[config.mk]
export PLATFORM = ihp-sg13g2
export DESIGN_NAME = slot_game_ctrl
export DESIGN_NICKNAME = d
export VERILOG_FILES = /design/src/rtl/slot_game_ctrl.sv
export SDC_FILE = /design/constraint.sdc
export NUM_CORES = 1
export LEC_CHECK = 0
export ABC_CLOCK_PERIOD_IN_PS = 1800
export BUFFER_PORTS_ARGS = -buffer_cell sg13g2_buf_2
export CORE_MARGIN = 22
export CORE_UTILIZATION = 40
export DETAILED_ROUTE_END_ITERATION = 16
export GPL_ROUTABILITY_DRIVEN = 1
export PLACE_DENSITY = 0.69
export SKIP_LAST_GASP = 1
export SYNTH_ARGS = -nofsm -noshare
export SYNTH_HDL_FRONTEND = slang
export SYNTH_SLANG_ARGS = --single-unit
[constraint.sdc]
create_clock -name clk -period 1.8 [get_ports clk]
set_clock_uncertainty 0.1 [all_clocks]
set_input_delay 0.36 -clock clk [delete_from_list [all_inputs] [get_ports clk]]
set_output_delay 0.36 -clock clk [all_outputs]
set_load 0.01 [all_outputs]
[src/rtl/slot_game_ctrl.sv]
// Slot machine game controller: credit/bet bookkeeping, reels engine sequencing,
// paytable scoring and rate-limited payout of wins back into credits.
module slot_game_ctrl #(
  parameter int unsigned CREDIT_W    = 10,
  parameter int unsigned MAX_CREDITS = 999,
  parameter int unsigned MAX_BET     = 3,
  parameter int unsigned PAYOUT_DIV  = 4
) (
  input  logic                clk,
  input  logic                rst,
  input  logic                coin_in,
  input  logic                bet_btn,
  input  logic                spin_btn,
  input  logic                reels_done,
  input  logic [8:0]          reels_symbols,
  output logic                reels_start,
  output logic [CREDIT_W-1:0] credits,
  output logic [1:0]          bet,
  output logic [CREDIT_W-1:0] last_win,
  output logic                busy,
  output logic                payout_active
);

  localparam int unsigned         DIV_W    = (PAYOUT_DIV > 1) ? $clog2(PAYOUT_DIV) : 1;
  localparam logic [DIV_W-1:0]    DIV_LAST = DIV_W'(PAYOUT_DIV - 1);
  localparam logic [CREDIT_W:0]   CRED_MAX = (CREDIT_W + 1)'(MAX_CREDITS);
  localparam logic [1:0]          BET_MAX  = 2'(MAX_BET);

  typedef enum logic [1:0] {
    IDLE,
    SPINNING,
    EVAL,
    PAYOUT
  } state_t;

  state_t              state_q, state_d;
  logic [CREDIT_W-1:0] credits_q, credits_d;
  logic [1:0]          bet_q, bet_d;
  logic [CREDIT_W-1:0] last_win_q, last_win_d;
  logic                start_q, start_d;
  logic                busy_q, busy_d;
  logic                pay_act_q, pay_act_d;
  logic [8:0]          sym_q, sym_d;
  logic [CREDIT_W-1:0] pay_q, pay_d;
  logic [DIV_W-1:0]    div_q, div_d;

  logic [2:0]          s0, s1, s2;
  logic [1:0]          cherries;
  logic [6:0]          mult;
  logic [8:0]          win_full;
  logic [CREDIT_W-1:0] win;

  logic                spin_ok;
  logic                pay_tick;
  logic [CREDIT_W:0]   cred_sum;
  logic [CREDIT_W:0]   cred_sat;

  // Paytable: three-of-a-kind uses the fixed table, otherwise cherries pay.
  always_comb begin
    s0       = sym_q[2:0];
    s1       = sym_q[5:3];
    s2       = sym_q[8:6];
    cherries = 2'(s0 == 3'd0) + 2'(s1 == 3'd0) + 2'(s2 == 3'd0);
    mult     = '0;
    if ((s0 == s1) && (s1 == s2)) begin
      case (s0)
        3'd0:    mult = 7'd10;
        3'd1:    mult = 7'd5;
        3'd2:    mult = 7'd10;
        3'd3:    mult = 7'd15;
        3'd4:    mult = 7'd20;
        3'd5:    mult = 7'd25;
        3'd6:    mult = 7'd50;
        default: mult = 7'd100;
      endcase
    end else begin
      case (cherries)
        2'd0:    mult = 7'd0;
        2'd1:    mult = 7'd1;
        default: mult = 7'd3;
      endcase
    end
    win_full = {7'd0, bet_q} * {2'd0, mult};
    win      = CREDIT_W'(win_full);
  end

  always_comb begin
    state_d    = state_q;
    bet_d      = bet_q;
    last_win_d = last_win_q;
    start_d    = 1'b0;
    sym_d      = sym_q;
    pay_d      = pay_q;
    div_d      = div_q;
    spin_ok    = 1'b0;
    pay_tick   = 1'b0;

    case (state_q)
      IDLE: begin
        if (spin_btn && (credits_q >= CREDIT_W'(bet_q))) begin
          spin_ok    = 1'b1;
          last_win_d = '0;
          start_d    = 1'b1;
          state_d    = SPINNING;
        end else if (bet_btn) begin
          bet_d = (bet_q >= BET_MAX) ? 2'd1 : bet_q + 2'd1;
        end
      end
      SPINNING: begin
        if (reels_done) begin
          sym_d   = reels_symbols;
          state_d = EVAL;
        end
      end
      EVAL: begin
        last_win_d = win;
        if (win == '0) begin
          state_d = IDLE;
        end else begin
          pay_d   = win;
          div_d   = '0;
          state_d = PAYOUT;
        end
      end
      PAYOUT: begin
        if (div_q == DIV_LAST) begin
          div_d    = '0;
          pay_tick = 1'b1;
          pay_d    = pay_q - CREDIT_W'(1);
          if (pay_q == CREDIT_W'(1)) begin
            state_d = IDLE;
          end
        end else begin
          div_d = div_q + DIV_W'(1);
        end
      end
      default: state_d = IDLE;
    endcase

    // Coin and payout increments saturate first; the bet is debited from the saturated sum.
    cred_sum = {1'b0, credits_q} + (CREDIT_W + 1)'(coin_in) + (CREDIT_W + 1)'(pay_tick);
    cred_sat = (cred_sum > CRED_MAX) ? CRED_MAX : cred_sum;
    if (spin_ok) begin
      cred_sat = cred_sat - (CREDIT_W + 1)'(bet_q);
    end
    credits_d = cred_sat[CREDIT_W-1:0];

    busy_d    = (state_d != IDLE);
    pay_act_d = (state_d == PAYOUT);
  end

  always_ff @(posedge clk) begin
    if (rst) begin
      state_q    <= IDLE;
      credits_q  <= '0;
      bet_q      <= 2'd1;
      last_win_q <= '0;
      start_q    <= 1'b0;
      busy_q     <= 1'b0;
      pay_act_q  <= 1'b0;
      sym_q      <= '0;
      pay_q      <= '0;
      div_q      <= '0;
    end else begin
      state_q    <= state_d;
      credits_q  <= credits_d;
      bet_q      <= bet_d;
      last_win_q <= last_win_d;
      start_q    <= start_d;
      busy_q     <= busy_d;
      pay_act_q  <= pay_act_d;
      sym_q      <= sym_d;
      pay_q      <= pay_d;
      div_q      <= div_d;
    end
  end

  assign reels_start   = start_q;
  assign credits       = credits_q;
  assign bet           = bet_q;
  assign last_win      = last_win_q;
  assign busy          = busy_q;
  assign payout_active = pay_act_q;

endmodule

==> Word level (Yosys, flattened, before mapping) <==
Cells that the tools add are included.
{ "classes": {"n_mul": 1, "n_bitwise": 1, "eq_ne": 18, "n_reduce_logical": 17, "n_addsub": 8, "order_cmp": 3, "n_mux": 24} }
{ "ops": {"columns": ["op", "n"], "rows": [
  ["$mux 10", 5],
  ["$pmux 7 s6", 1],
  ["$pmux 10 s2", 2],
  ["$mux 2", 8],
  ["$add 10x1->11", 1],
  ["$add 11x1->11", 1],
  ["$gt 11x10->1 const B", 1],
  ["$eq 10x1->1 const B", 1],
  ["$ge 10x2->1", 1],
  ["$logic_not 10->1", 1],
  ["$sub 10x1->10 const B", 1],
  ["$sub 10x2->10", 1],
  ["$eq 3x3->1 const B", 3],
  ["$logic_not 3->1", 3],
  ["$mul 2x7->9", 1],
  ["$eq 2x2->1 const B", 4],
  ["$pmux 2 s2", 2],
  ["$pmux 2 s4", 1],
  ["$mux 7", 1],
  ["$eq 3x2->1 const B", 2],
  ["$eq 3x3->1", 2],
  ["$ne 2x2->1 const B", 3],
  ["$reduce_and 2->1", 3],
  ["$reduce_and 3->1", 2],
  ["12 further kinds", 21]
]} }
{ "totals": {"reg_bits": 48, "in_bits": 15, "word_cells": 82, "out_inout_bits": 25} }

==> Depth between registers and ports, before layout <==
Gate-level depths: netlist of the first run.
{ "depth": {"word_depth": 11, "ltp_mapped": 12, "mapped_depth_nobuf": 8} }

==> Least setup slack after synthesis of the first run <==
No wires, ideal clock.
{ "synth_timing": {"path_type": "reg-to-reg", "startpoint": "register state_q[1]", "endpoint": "register credits_q[8], in the netlist credits[8]", "setup_ps": 122, "path_slack_ps": 179, "period_less_slack_ps": 1621, "required_time_ps": 1578, "path_buffers": 4, "arrival_ps": 1398, "path_stages_with_launch": 13, "cell_sequence": "dfrbpq_1 > buf_16 > nand4_1 > buf_4 > a21o_1 > buf_2 > nor3_1 > and2_1 > buf_2 > a22oi_1 > nand3b_1 > xor2_1 > nor2_1"} }
{ "synth_between": {"elab_chain_cells": 7, "elab_cells_between_ends": 9, "classes_between": "add/sub: 2; order compare: 1; eq/ne: 1; mux: 4; reduce/logical: 1"} }
{ "synth_lines": {"columns": ["item", "line_no", "text"], "rows": [
  ["from (decl)", "36", "state_t state_q, state_d;"],
  ["from (signal assigned)", "165", "state_q <= state_d;"],
  ["$eq 2x2->1", "98", "case (state_q)"],
  ["$mux 1", "98", null],
  ["$add 11x1->11", "141", "cred_sum = {1'b0, credits_q} + (CREDIT_W + 1)'(coin_in) + (CREDIT_W + 1)'(pay_tick);"],
  ["$gt 11x10->1", "142", "cred_sat = (cred_sum > CRED_MAX) ? CRED_MAX : cred_sum;"],
  ["$mux 10", "142", null],
  ["$sub 10x2->10", "144", "cred_sat = cred_sat - (CREDIT_W + 1)'(bet_q);"],
  ["$mux 10 (*)", "143", "if (spin_ok) begin"],
  ["to (signal assigned)", "166", "credits_q <= credits_d;"],
  ["to (decl)", "37", "logic [CREDIT_W-1:0] credits_q, credits_d;"]
]} }
Mark *: on every way between the ends. The rest lies on a longest branch, timed or not.
A chain may end at the register's enable or synchronous reset.

==> Worst setup path after layout of the first run <==
{ "layout_timing": {"startpoint": "register credits_q[4], in the netlist credits[4]", "endpoint": "register credits_q[6], in the netlist credits[6]"} }
{ "layout_between": {"elab_chain_cells": 6, "elab_cells_between_ends": 10, "classes_between": "add/sub: 3; order compare: 2; mux: 4; reduce/logical: 1"} }
{ "layout_lines": {"columns": ["item", "line_no"], "rows": [
  ["$add 10x1->11", "141"],
  ["$add 11x1->11", "141"],
  ["$gt 11x10->1", "142"],
  ["$mux 10", "142"],
  ["$sub 10x2->10", "144"],
  ["$mux 10 (*)", "143"]
]} }
Marked as above.

==> results of run 1 <==
[synth_stat cells, drive strengths merged]
cell type,n
nand2b,13
a22oi,16
nor2b,2
and2,16
and3,5
mux2,4
o21ai,33
a221oi,12
nor4,5
or4,4
xor2,2
a21o,8
nand2,57
nor3,18
nor2,51
tiehi,1
a21oi,41
dfrbpq,47
tielo,1
xnor2,11
or2,6
or3,7
nand4,4
inv,13
nand3b,3
buf,36
and4,3
nand3,16
[cell type report]
cell class              instances  share of cell area (%)
tie cells                      48                   5.130
clock inverters                 1                 0.08015
repair buffers                 83                   10.05
flip-flops and latches         47                   33.96
inverters                      13                   1.042
clock buffers                   9                   1.924
multi-input cells             337                   47.82
[worst min-delay path, stage by stage]
cell     delay, ns
buf_2         0.06
nand2_1       0.03
a21oi_1       0.05
[cell families after synthesis]
family / after synthesis
other: 2
buffers and inverters: 49
xor gates and xnor gates: 13
AOI/OAI and AO/OA: 110
and+or+nand+nor: 210
DFF: 47
muxes: 4
[where the power goes]
part | switching [mW] | internal [mW] | total (mW)
clock network | 0.228 | 0.186 | 0.414
logic | 0.934 | 0.636 | 1.57
registers | 0.107 | 1.65 | 1.76
total | 1.27 | 2.48 | 3.74
[metrics by stage]
| stage | hold WS, ns | power (mW) |
|---|---|---|
| after floorplan | 0.1804 | 2.912 |
| after global placement | 0.1989 | 3.258 |
| after detailed placement | 0.2014 | 3.292 |
| after CTS | 0.1846 | 3.717 |
| after global routing | 0.1833 | 3.989 |
| final | 0.1960 | 3.745 |
[worst paths after layout]
check,start,end,slack (ns),depth (start not counted)
setup / recovery,credits[4],credits[6],0.13,8
hold / removal,reels_symbols[3],sym_q[3],0.20,3
setup reg to reg,credits[4],credits[6],0.13,8
hold reg to reg,bet[1],bet[1],0.21,2
[metal layers]
metal | global-route usage (%) | wire length, microns | part of all wire (%) | vias up
Metal5 | 0 | 12 | 0.099 | -
Metal4 | 0 | 476 | 3.9 | 2
Metal3 | 8.825 | 5105 | 42 | 101
Metal2 | 15.48 | 6488 | 54 | 1492
Metal1 | - | - | - | 1703
[what timing repair did]
item / CTS / global route
hold buffers: 0 / 0
resized for setup: 0 / 7
setup buffers: 0 / 3
endpoints found under the setup margin: 0 / 15
[flip-flops by register name, indices dropped and copies added (netlist names)]
signal	flops
credits	10
pay_q	10
last_win	9
sym_q	9
bet	2
div_q	2
state_q	2
busy	1
payout_active	1
reels_start	1
==> flow_metrics.py, run 1 <==
metrics = {
    "synthesis": {
        "synth.ff_latch_count": 47,
        "synth_cell_types": 37,
        "synth-simple-area-share_pct": 31.05,
        "synth.avg_cell_area_sq_um": 13.76,
        "syn_area_sq_mm": 0.005984,
        "synth_top_area_share_pct": 38.48,
        "netlist_instances": 435,
        "synthTopCellsByArea": "dfrbpq_1 (38%), nand2_1 (6.8%), a21oi_1 (6.1%)",
        "synth-seq-area-share_pct": 38.48,
        "synth_area_leader_cell": "dfrbpq_1",
        "synthMuxAreaShare_pct": 1.213,
        "synthXorXnorAreaFrac_pct": 3.154,
        "synth_compound_area_share_pct": 18.82,
        "synth_comb_area_leader": "simple AND/OR/NAND/NOR gates",
        "yosys_warnings": 1,
    },
    "die": {
        "die_x_microns": 166.3,
        "ios": 40,
        "die_y_microns": 166.3,
        "core_area_sq_mm": 0.01475,
        "fp-row-count": 32,
        "die_area_sq_mm": 0.02766,
        "initial_utilization_pct": 40.58,
        "nWellTaps": 0,
    },
    "sta": {
        "max_freq_mhz": 598.3,
        "min_period_over_period_pct": 92.85,
        "tns_ns": 0,
        "drv_fanout": 0,
        "hold_violations": 0,
        "drv_slew": 0,
        "tightestPinTransition_ns": 0.2780,
        "period_needed_ns": 1.671,
        "setup_slack_ns": 0.1286,
        "maxSlewHeadroom_pct": 88.91,
        "rsz0062_at_grt": "yes",
        "finalSetupViolations": 0,
    },
    "worst_setup_path": {
        "cpMaxStageDelayCell": "dfrbpq_2",
        "cp_num_buf_inv": 0,
        "crit_family": "simple AND/OR/NAND/NOR gates",
        "start_kind": "flip-flop",
        "cp.required_ns": 1.80,
        "crit_path_max_fanout": 6,
        "critPathMaxStageDelay_ns": 0.21,
        "worstPathCellList": "or2_2 -> nor4_2 -> nand4_1 -> and4_1 -> nor3_2 -> nor2_2 -> and4_1 -> nor4_2",
        "crit_arrival_ns": 1.67,
        "path_class": "reg -> reg",
        "crit_path_end_kind": "flip-flop",
    },
    "finish": {
        "fillers": 903,
        "multi_input_area_sq_mm": 0.003248,
        "final_cells": 538,
        "drive_gt1_share_pct": 11.15,
        "most-common-layout-cells": "nand2_1 (56), nor2_1 (49), tiehi (47)",
        "final_cell_area_sq_mm": 0.006791,
        "seq_area_sq_mm": 0.002306,
        "area_delta_synth_final_pct": 13.49,
        "final_common_cell": "nand2_1",
        "fin_util_pct": 46.05,
        "nets": 554,
        "antenna_cells": 0,
    },
    "placement": {
        "place_hpwl_microns": 9735,
        "numPortBuffers": 38,
        "dp_cells": 525,
        "placed_area_sq_mm": 0.006617,
        "gp_congestion": 0.5126,
        "preCtsSetupSlack_ns": 0.02108,
    },
    "run": {
        "max_cap_viol_count": 0,
    },
    "clocking": {
        "clock-sinks": 47,
        "cts_made_buffers": 9,
        "clockBufferDepth": 2,
        "htreeDepth": 3,
        "cts_tree": "built",
        "cts-root-buf": "buf_4",
        "clk_latency_ns": 0.23,
        "path_clk_slew_ns": 0.05,
    },
    "hold_path": {
        "hp-class": "in -> reg",
    },
    "global_route": {
        "grt_pass1_wl_microns": 19440,
        "overflow": 0,
        "grt_pass1_vias": 3226,
        "grt_usage_pct": 5.878,
        "antenna_found_initial": 0,
        "grt_max_degree": 9,
    },
    "detailed_routing": {
        "vias": 3298,
        "antenna_left": 0,
        "drc": 0,
        "first_iter_violations": 288,
        "wl_per_cell_microns": 22.46,
        "avgViaCountPerCell": 6.130,
        "dr.pass1.iters": 4,
        "drt_wl_total_microns": 12080,
    },
    "pwr": {
        "powerDensity_mw_per_mm2": 551.4,
        "p_leak_nw": 521.7,
        "peakVddDrop_mv": 9.575,
    },
    "status": {
        "outcome": "finished, final reports clean",
    },
}
Note: power is estimated with default switching activity, not from simulation.
==> inputs of run 2 (changes only) <==
--- a/config.mk
+++ b/config.mk
@@ -7,7 +7,7 @@
 export LEC_CHECK = 0
 export ABC_CLOCK_PERIOD_IN_PS = 1800
 export BUFFER_PORTS_ARGS = -buffer_cell sg13g2_buf_2
-export CORE_MARGIN = 22
+export CORE_MARGIN = 20
 export CORE_UTILIZATION = 40
 export DETAILED_ROUTE_END_ITERATION = 16
 export GPL_ROUTABILITY_DRIVEN = 1
==> flow_metrics.py, run 2 (synthesis results as in run 1) <==
metrics = {
    "hold_path": {
        "hp-start": "reels_symbols[7]",
        "hp-class": "in -> reg",
        "min_to": "sym_q[7]",
        "hold_path_depth": 3,
    },
    "worst_setup_path": {
        "cp.required_ns": 1.82,
        "worstPathCellList": "or2_1 -> nor4_2 -> nand4_1 -> buf_2 -> and4_1 -> nor3_2 -> nor2_2 -> a221oi_1 -> a21oi_1",
        "crit_family": "simple AND/OR/NAND/NOR gates",
        "path_class": "reg -> reg",
        "cp_num_buf_inv": 1,
        "start_kind": "flip-flop",
        "r2r_end": "credits[4]",
        "critPathMaxStageDelay_ns": 0.22,
        "crit_arrival_ns": 1.70,
        "rrSetupSlack_ns": 0.12,
        "crit_path_end_kind": "flip-flop",
        "crit_path_max_fanout": 6,
        "r2r-start": "credits[4]",
        "cpMaxStageDelayCell": "dfrbpq_1",
        "ff2ff_path_depth": 9,
    },
    "pwr": {
        "p_seq_share_pct": 46.9,
        "pwr-share-comb_pct": 41.6,
        "powerDensity_mw_per_mm2": 547.6,
        "internal_power_mw": 2.474,
        "peakVddDrop_mv": 7.133,
        "pwr-share-clk_pct": 11.4,
        "power.switching_mw": 1.261,
        "p_leak_nw": 486.1,
        "p_sw_share_pct": 33.75,
    },
    "die": {
        "die_area_sq_mm": 0.02634,
        "fp-row-count": 31,
        "ios": 40,
        "die_x_microns": 162.3,
        "initial_utilization_pct": 41.88,
        "core_area_sq_mm": 0.01429,
        "nWellTaps": 0,
        "die_y_microns": 162.3,
    },
    "global_route": {
        "grt_usage_pct": 6.136,
        "grt_max_degree": 9,
        "grt_pass1_vias": 3188,
        "grt_pass1_wl_microns": 18960,
        "overflow": 0,
        "antenna_found_initial": 0,
    },
    "detailed_routing": {
        "vias": 3229,
        "avgViaCountPerCell": 5.958,
        "wl_metal3_microns": 5538,
        "antenna_left": 0,
        "drt_wl_total_microns": 11640,
        "wl_per_cell_microns": 21.48,
        "wl_metal4_microns": 399,
        "first_iter_violations": 132,
        "drc": 0,
        "dr.pass1.iters": 4,
        "metal2_length_microns": 5705,
    },
    "sta": {
        "rsz0062_at_grt": "no",
        "drv_slew": 0,
        "maxSlewHeadroom_pct": 85.70,
        "timing.hold.ws_ns": 0.1989,
        "drv_fanout": 0,
        "tns_ns": 0,
        "hold_violations": 0,
        "min_period_over_period_pct": 93.37,
        "max_freq_mhz": 595.0,
        "finalSetupViolations": 0,
        "tightestPinTransition_ns": 0.3587,
        "period_needed_ns": 1.681,
    },
    "clocking": {
        "clock-sinks": 47,
        "cts_made_buffers": 9,
        "htreeDepth": 3,
        "clk_latency_ns": 0.24,
        "cts_tree": "built",
        "cts-root-buf": "buf_4",
        "path_clk_slew_ns": 0.05,
        "cts_hold_buf": 0,
        "clockBufferDepth": 2,
    },
    "run": {
        "max_cap_viol_count": 0,
    },
    "finish": {
        "final_cells": 542,
        "drive_gt1_share_pct": 10.89,
        "area_delta_synth_final_pct": 13.98,
        "antenna_cells": 0,
        "nets": 558,
        "most-common-layout-cells": "nand2_1 (55), nor2_1 (49), tiehi (47), buf_1 (47), dfrbpq_1 (45)",
        "final_common_cell": "nand2_1",
    },
    "status": {
        "outcome": "finished, final reports clean",
    },
    "placement": {
        "numPortBuffers": 38,
        "place_hpwl_microns": 9463,
        "gp_congestion": 0.4949,
        "dp_cells": 527,
    },
}
==> run 2: cell types whose count changed in the layout (fill, tap and decap cells not counted), sizes merged <==
cell and delta:
buf +4
==> run 2: through the flow <==
| step | area, sq um | setup slack [ns] | total power, mW | utilization, % |
|---|---|---|---|---|
| floorplan | 6318 | 0.1793 | 2.912 | - |
| global placement | 6633 | 0.06303 | 3.241 | 46.43 |
| detailed placement | 6633 | -0.01220 | 3.272 | 46.43 |
| CTS | 6770 | 0.08425 | 3.705 | 47.38 |
| global route | 6820 | 0.001565 | 3.975 | 47.74 |
| finish | 6820 | 0.1193 | 3.735 | 47.74 |
==> run 2: power groups by stage <==
stage	Sequential, mW	Clock [mW]	Combinational, mW
floorplan	1.76	0	1.15
global placement	1.77	0	1.47
detailed placement	1.77	0	1.50
CTS	1.75	0.447	1.50
global route	1.77	0.480	1.73
finish	1.75	0.426	1.56
==> run 2: area by class of cell <==
type / instances / area (sq um)
clock inverter: 1 / 5.443
tie: 48 / 348.4
multi-input combinational: 337 / 3250
timing repair buffer: 87 / 709.4
fill: 892 / 7466
sequential: 47 / 2306
clock buffer: 9 / 130.6
inverter: 13 / 70.76
==> run 2: timing repair <==
action,in CTS,in global routing
setup buffers,0,5
setup endpoints to repair,0,8
resized for setup,0,4
==> run 2: per-layer routing <==
metal | GRT usage [%] | vias up | part of all wire [%]
Metal1 | - | 1712 | -
Metal2 | 14.57 | 1432 | 49
Metal3 | 10.44 | 85 | 48
Metal4 | 0 | 0 | 3.4
Metal5 | 0 | - | 0
==> run 2: worst min-delay path: cells and delay by family <==
| family | cells | cell delay (ns) |
|---|---|---|
| compound gates | 1 | 0.05 |
| buf+inv | 1 | 0.06 |
| simple gates | 1 | 0.03 |
==> run 2: worst max-delay path by stage <==
| stage | start | endpoint | slack, ns | depth (start not counted) |
|---|---|---|---|---|
| after floorplan | state_q[1] | credits[8] | 0.18 | 12 |
| after global routing | credits[8] | credits[5] | 0.002 | 8 |
| final | credits[4] | credits[4] | 0.12 | 9 |
| after global placement | coin_in | credits[6] | 0.06 | 10 |
| after CTS | div_q[0] | credits[4] | 0.08 | 9 |
| after detailed placement | coin_in | credits[6] | -0.01 | 10 |
